**src/rtl/sram_mem_controller.sv**
```systemverilog
// MEM-stage data memory sequencer: splits each 32-bit access into
// two timed 16-bit accesses on an external asynchronous SRAM.
module sram_mem_controller #(
  parameter int unsigned BASE_ADDR   = 1024,
  parameter int unsigned WAIT_CYCLES = 2
) (
  input  logic        clk,
  input  logic        rst,
  input  logic        rd_en,
  input  logic        wr_en,
  input  logic [31:0] address,
  input  logic [31:0] write_data,
  output logic [31:0] read_data,
  output logic        ready,
  output logic [17:0] sram_addr,
  output logic        sram_we_n,
  output logic [15:0] sram_dq_o,
  output logic        sram_dq_oe,
  input  logic [15:0] sram_dq_i
);

  typedef enum logic [1:0] {
    IDLE,
    LO,
    HI,
    DONE
  } state_t;

  localparam logic [3:0] LAST = 4'(WAIT_CYCLES - 1);

  state_t      state;
  state_t      state_nx;
  logic        op;
  logic [3:0]  cnt;
  logic [16:0] word_q;
  logic [31:0] wdata_q;
  logic [17:0] addr_q;
  logic [15:0] dq_q;
  logic [16:0] word;
  logic        req;
  logic        busy;
  logic        last;

  assign word = 17'((address - 32'(BASE_ADDR)) >> 2);
  assign req  = rd_en | wr_en;
  assign busy = (state == LO) || (state == HI);
  assign last = (cnt == LAST);

  always_comb begin
    state_nx = state;
    ready    = 1'b0;
    unique case (state)
      IDLE: begin
        ready = ~req;
        if (req) state_nx = LO;
      end
      LO:   if (last) state_nx = HI;
      HI:   if (last) state_nx = DONE;
      DONE: begin
        ready    = 1'b1;
        state_nx = IDLE;
      end
      default: state_nx = IDLE;
    endcase
  end

  // Address and data hold their last driven value outside LO/HI.
  always_comb begin
    sram_addr  = addr_q;
    sram_dq_o  = dq_q;
    sram_dq_oe = 1'b0;
    sram_we_n  = 1'b1;
    if (busy) begin
      sram_addr  = {word_q, state == HI};
      sram_dq_o  = (state == HI) ? wdata_q[31:16] : wdata_q[15:0];
      sram_dq_oe = ~op;
      sram_we_n  = ~(~op & (cnt < LAST));
    end
  end

  always_ff @(posedge clk or negedge rst) begin
    if (!rst) begin
      state     <= IDLE;
      cnt       <= '0;
      op        <= 1'b0;
      word_q    <= '0;
      wdata_q   <= '0;
      addr_q    <= '0;
      dq_q      <= '0;
      read_data <= '0;
    end else begin
      state  <= state_nx;
      addr_q <= sram_addr;
      dq_q   <= sram_dq_o;
      if (!busy || state_nx != state) cnt <= '0;
      else cnt <= cnt + 4'd1;
      if (state == IDLE && req) begin
        op      <= rd_en;
        word_q  <= word;
        wdata_q <= write_data;
      end
      if (busy && op && last) begin
        if (state == HI) read_data[31:16] <= sram_dq_i;
        else read_data[15:0] <= sram_dq_i;
      end
    end
  end

endmodule
```
**config.mk**
```make
export PLATFORM = ihp-sg13g2
export DESIGN_NAME = sram_mem_controller
export DESIGN_NICKNAME = d
export VERILOG_FILES = /design/src/rtl/sram_mem_controller.sv
export SDC_FILE = /design/constraint.sdc
export NUM_CORES = 1
export LEC_CHECK = 0
export ABC_AREA = 1
export BUFFER_PORTS_ARGS = -buffer_cell sg13g2_buf_2
export CORE_MARGIN = 24
export CORE_UTILIZATION = 40
export DETAILED_ROUTE_END_ITERATION = 16
export HOLD_SLACK_MARGIN = 0.15
export PLACE_DENSITY = 0.77
export SLEW_MARGIN = 15
export SYNTH_ARGS = -nofsm -noshare
export SYNTH_HDL_FRONTEND = slang
export SYNTH_SLANG_ARGS = --single-unit
```
**constraint.sdc**
```tcl
create_clock -name clk -period 1.84 [get_ports clk]
set_clock_uncertainty 0.2 [all_clocks]
set_input_delay 0.092 -clock clk [delete_from_list [all_inputs] [get_ports clk]]
set_output_delay 0.092 -clock clk [all_outputs]
set_load 0.05 [all_outputs]
```
==> impl_metrics.yaml, run 1 <==
clocking:
  clock_network_latency_to_the_later_pin_of_the_worst_skew_pair_ns: 0.36
  cts.sink_count: 122
  clk_pin_slew_worst_paths_ns: 0.02
  clockBufferDepth: 3
  cts_htree_levels: 5
  cts_root_buf: "buf_8"
  clock_tree_from_tritoncts: "done"
  tritoncts.num_buffers: 49
layout:
  diodes: 0
  final_core_util_pct: 73.9
  final_layout_size_suffix_gt1_share_pct: 23.7
  final_net_count: 961
  area_growth_from_synthesis_to_layout_pct: 76.7
critical_path:
  worstPathCellList: "dlygate4sd3_1 -> buf_2 -> nor2_2 -> nand4_1 -> nand2_1 -> dlygate4sd3_1 -> and3_1 -> dlygate4sd3_1 -> a21oi_1"
  endpoint_kind: "flop"
  internal_reg_to_reg_setup_slack_ns: 0.06
  critical_path_peak_fanout: 5
  element_type_at_the_critical_path_start: "input port"
  critical_path_arrival_ns: 1.89
  cpMaxStageDelayCell: "dlygate4sd3_1"
  maximum_single_stage_delay_on_the_critical_path_ns: 0.38
  timing_worst_setup_path_type: "input port to flop"
  critical_path_required_ns: 1.87
  r2r_cells: 6
  regToRegEndpoint: "wdata_q[22]"
  rr_startpoint: "state[0]"
  top_cell_by_count_worst_path: "dlygate4sd3_1"
  setup.worst_path.start: "address[11]"
drt:
  detailedRoute.firstPassIterationCount: 4
  drt.antenna.violating_nets: 0
  drt-initial-drc-count: 377
  metal3_length_um: 9010
  drcViolationCount: 0
  detail_route.wl_per_cell_um: 30.4
  dr_total_vias: 5018
  wirelength_metal2_um: 15800
  route.final.wire_length_um: 26800
  metal4_length_um: 1960
  vias_per_cell: 5.70
die:
  die_width_um: 198
  initial_utilization_pct: 41.8
  std_cell_rows: 38
  core_region_area_mm2: 0.0214
  floorplan.die_area_mm2: 0.0391
  tap_cells: 0
  vertical_die_dimension_um: 198
  ioPinCount: 153
synth:
  synth-seq-cells: 122
  yosys.cell_count.top_type: "dfrbpq_1"
  synth.top_cells.by_count: "dfrbpq_1, o21ai_1, mux2_1"
  post-synth-top-area-fraction_pct: 66.7
  ys_warn_count: 1
  syn-cell-area_mm2: 0.00896
  yosys.cell_types.count: 25
  post-synth-top-area-cell: "dfrbpq_1"
  yosysSeqAreaShare_pct: 66.7
  dominantRegCellSynth: "dfrbpq_1"
  synth.area.top_cells: "dfrbpq_1, mux2_1, o21ai_1"
  avgSynthCellArea_um2: 21.5
  synth_fp_nets: 501
  syn-instance-count: 417
sta:
  setup_viol: 1
  timing_worst_slew_pin_value_ns: 0.242
  min_period_ns: 1.86
  timing.max_slew.rel_slack_pct: 90.3
  max_freq_mhz: 539
  finalMaxSlewViolations: 0
  hold_viol: 0
  final.period_utilization_pct: 101
  post-route-worst-setup-slack_ns: -0.0156
  max_fanout_violation_count: 1
pwr:
  internal_power_mw: 10.8
  power.share.sequential_pct: 37.2
  worst_vdd_drop_v: 0.0155
  power.share.combinational_pct: 39.5
  fin_total_pwr_mw: 15.6
  power_leakage_nw: 553
  total_switching_power_mw: 4.77
  power.share.switching_pct: 30.6
  clkPwrFrac_pct: 23.3
  power_density_mw_per_mm2: 984
run:
  maxCapViolCount: 0
min_path:
  holdPathStages: 2
  worstHoldEndpoint: "word_q[14]"
  hold_path_class: "flop to flop"
  worst_hold_startpoint: "word_q[14]"
grt:
  grt_first_pass_wirelength_um: 34000
  grt_usage_pct: 7.75
  grt_pass1_vias: 4555
  globalRoute.totalOverflow: 0
  grt_max_degree: 17
  antenna_found_initial: 0
outcome:
  status: "complete, but fails checks"
  violations_in_the_final_reports: "fanout limit, setup timing"
place:
  io_buffers: 137
  dpl_worst_slack_ns: 0.271
  gp_routability_congestion: 0.527
  place.detailed.hpwl_um: 14300
power by group through the flow:
| stage | clock [mW] | combinational, mW | sequential, mW |
|---|---|---|---|
| 2_1_floorplan | 0 | 2.56 | 6.24 |
| 3_3_place_gp | 0 | 4.29 | 5.76 |
| 3_5_place_dp | 0 | 4.37 | 5.79 |
| 4_1_cts | 3.63 | 5.17 | 5.77 |
| 5_1_grt | 3.79 | 6.52 | 5.88 |
| 6_report | 3.63 | 6.16 | 5.79 |
stage by stage:
step / cell area [µm²] / TNS, ns / std cells / hold slack (ns)
2_1_floorplan: 8960 / 0 / 417 / -0.0265
3_3_place_gp: 10400 / 0 / 585 / 0.0599
3_5_place_dp: 10400 / 0 / 585 / 0.0737
4_1_cts: 14000 / 0 / 771 / -0.282
5_1_grt: 15800 / -0.238 / 881 / 0.149
6_report: 15800 / -0.0156 / 881 / 0.123
area by class of cell:
cell class                 instances  area, µm²
multi-input combinational        222       2470
fill                             786       5610
clock buffer                      49       1500
sequential                       122       5980
timing repair buffer             431       5570
clock inverter                     6       32.7
inverter                          51        279
worst max-delay path, delay by kind of cell:
kind / cells / cell delay [ns]
buffers and inverters: 4 / 1.23
AND/OR/NAND/NOR: 4 / 0.53
AO/OA/AOI/OAI: 1 / 0.04
metal layers:
metal   part of all wire (%)  global-route usage, %
Metal2                    59                   21.9
Metal3                    34                   10.1
Metal4                   7.3                  0.340
Metal5                     0                      0
registers in the layout, summed over array words and instances, names as in the netlist:
name and count:
op 1, wdata_q 32, state 2, cnt 4, addr_q 18, dq_q 16, word_q 17, read_data 32
how the worst max path moves through the flow:
stage,end,slack (ns),cells past startpoint
global placement,sram_dq_o[14],0.30,7
global route,word_q[13],-0.06,9
CTS,sram_dq_o[5],0.02,7
detailed placement,cnt[1],0.27,7
finish,word_q[13],-0.02,9
floorplan,sram_we_n,0.27,5
placed cells by master, fill, tap and decap left out, drive strengths merged:
cell / count
a21o: 1
a21oi: 9
a22oi: 16
and2: 1
and3: 1
buf: 246
dfrbpq: 122
dlygate4sd3: 234
inv: 57
mux2: 54
nand2: 49
nand2b: 2
nand3: 6
nand4: 1
nor2: 16
nor2b: 1
nor3: 4
o21ai: 58
xnor2: 2
xor2: 1
cells by family after synthesis:
kind of cell,count (synthesis),share of synthesized area (%)
AO/OA/AOI/OAI,84,8.86
flip-flops,122,66.7
multiplexers,54,10.9
AND/OR/NAND/NOR,81,7.19
XOR/XNOR,3,0.486
buffers and inverters,73,5.85
what timing repair did:
action                     4_1_cts  5_1_grt
setup endpoints to repair       29       36
pin swaps                        0        4
hold buffers                   131      103
setup buffers                    0        7
gates resized for setup          1        7
hold endpoints to repair       148       87
No activity file was read; power rests on OpenSTA's default activity.
==> run 2: changes to the inputs <==
Settings changed: CORE_UTILIZATION 40 to 41, PLACE_DENSITY 0.77 to 0.78, RECOVER_POWER from default to 100.
==> run 2 against run 1 <==
  * The flow finishes with violations (fanout limit)
  * Register-to-register slack improved by 0.05 ns
  * Routed wire length fell by 3.0%
  * Non-clock buffer count fell by 3
  * Utilization rose by 0.10 points
  * Critical endpoint is now wdata_q[26]
==> impl_metrics.yaml, run 2 (synthesized netlist as in run 1, its figures left out) <==
critical_path:
  timing_worst_setup_path_type: "input port to flop"
  critical_path_peak_fanout: 7
  r2r_cells: 6
  critical_path_arrival_ns: 1.80
  endpoint_kind: "flop"
  critical_path_required_ns: 1.88
  element_type_at_the_critical_path_start: "input port"
drt:
  drt-initial-drc-count: 306
  drt.antenna.violating_nets: 0
  vias_per_cell: 5.60
  drcViolationCount: 0
  detailedRoute.firstPassIterationCount: 4
  detail_route.wl_per_cell_um: 29.6
  dr_total_vias: 4916
  route.final.wire_length_um: 26000
die:
  vertical_die_dimension_um: 196
  ioPinCount: 153
  core_region_area_mm2: 0.0212
  tap_cells: 0
  die_width_um: 196
  std_cell_rows: 38
  initial_utilization_pct: 42.2
  floorplan.die_area_mm2: 0.0384
layout:
  layout_commonest_cell: "dlygate4sd3_1"
  final_net_count: 958
  layout.cells.most_common_list: "dlygate4sd3_1, dfrbpq_1, buf_2"
  area_growth_from_synthesis_to_layout_pct: 75.2
  reg_top3: "read_data x32, wdata_q x32, addr_q x18"
  final_core_util_pct: 74.0
  fillerInstances: 784
  diodes: 0
  final_layout_size_suffix_gt1_share_pct: 19.6
sta:
  timing_worst_slew_pin_value_ns: 0.261
  timing.max_slew.rel_slack_pct: 89.6
  hold_slack_ns: 0.108
  finalMaxSlewViolations: 0
  hold_viol: 0
  final.period_utilization_pct: 95.9
  max_freq_mhz: 567
  setup_viol: 0
  min_period_ns: 1.77
  max_fanout_violation_count: 1
run:
  maxCapViolCount: 0
grt:
  grt_usage_pct: 7.82
  antenna_found_initial: 0
  grt_pass1_vias: 4566
  globalRoute.totalOverflow: 0
  grt_first_pass_wirelength_um: 34100
  grt_max_degree: 17
clocking:
  cts_htree_levels: 5
  tritoncts.num_buffers: 49
  cts.sink_count: 122
  clockBufferDepth: 3
  clk_pin_slew_worst_paths_ns: 0.02
  clock_network_latency_to_the_later_pin_of_the_worst_skew_pair_ns: 0.36
  cts_root_buf: "buf_8"
  clock_tree_from_tritoncts: "done"
outcome:
  violations_in_the_final_reports: "fanout limit"
  status: "complete, but fails checks"
min_path:
  holdPathStages: 2
  hold_path_class: "flop to flop"
place:
  gp_routability_congestion: 0.552
  place.detailed.hpwl_um: 14600
  io_buffers: 137
pwr:
  power_leakage_nw: 542
  worst_vdd_drop_v: 0.00817
  power_density_mw_per_mm2: 985
[run 2: repair_timing]
action,4_1_cts,5_1_grt
setup buffers,0,4
pin swaps,0,2
hold buffers,129,102
resized for setup,1,12
endpoints found under the setup margin,7,57
endpoints found under the hold margin,162,103
[run 2: layout make-up]
cell class / instances / area (µm²) / area share [%]
Clock buffer: 49 / 1500 / 9.58
Clock inverter: 6 / 32.7 / 0.208
Inverter: 51 / 279 / 1.78
Multi-Input combinational cell: 222 / 2470 / 15.7
Sequential cell: 122 / 5980 / 38.1
Timing Repair Buffer: 428 / 5440 / 34.6
[run 2: worst paths after layout]
path                                from       endpoint  slack [ns]
setup / recovery                   rd_en    wdata_q[26]        0.07
min in group asynchronous            rst  read_data[26]        0.35
hold reg to reg            read_data[29]  read_data[29]        0.11
max in group asynchronous            rst       dq_q[14]        0.48
hold / removal             read_data[29]  read_data[29]        0.11
setup reg to reg                state[0]    wdata_q[26]        0.11
[run 2: worst max-delay path: stages]
cell and delay [ns]:
dlygate4sd3_1 0.38, buf_2 0.08, inv_1 0.04, a21oi_1 0.08, nand2_2 0.10, buf_1 0.22, buf_1 0.20, mux2_1 0.20
dlygate4sd3_1 0.40
[run 2: layer usage]
metal / wire (µm) / global-route usage, % / vias up
Metal2: 14900 / 21.0 / 2369
Metal5: 0 / 0 / -
Metal1: - / - / 2405
Metal4: 1090 / 0 / 0
Metal3: 9970 / 11.4 / 142
[run 2: through the flow]
step / total power [mW] / TNS, ns / setup WS, ns / area (µm²) / std cells
after floorplan: 8.80 / 0 / 0.274 / 8960 / 417
after global placement: 10.1 / 0 / 0.349 / 10400 / 588
after detailed placement: 10.2 / 0 / 0.307 / 10400 / 588
after CTS: 14.5 / 0 / 0.00826 / 14000 / 772
after global routing: 16.1 / -0.00597 / -0.00597 / 15700 / 878
final: 15.5 / 0 / 0.0750 / 15700 / 878
[run 2: power breakdown]
part | switching, mW | internal, mW
Sequential | 0.402 | 5.39
Combinational | 3.30 | 2.75
Clock | 1.04 | 2.58
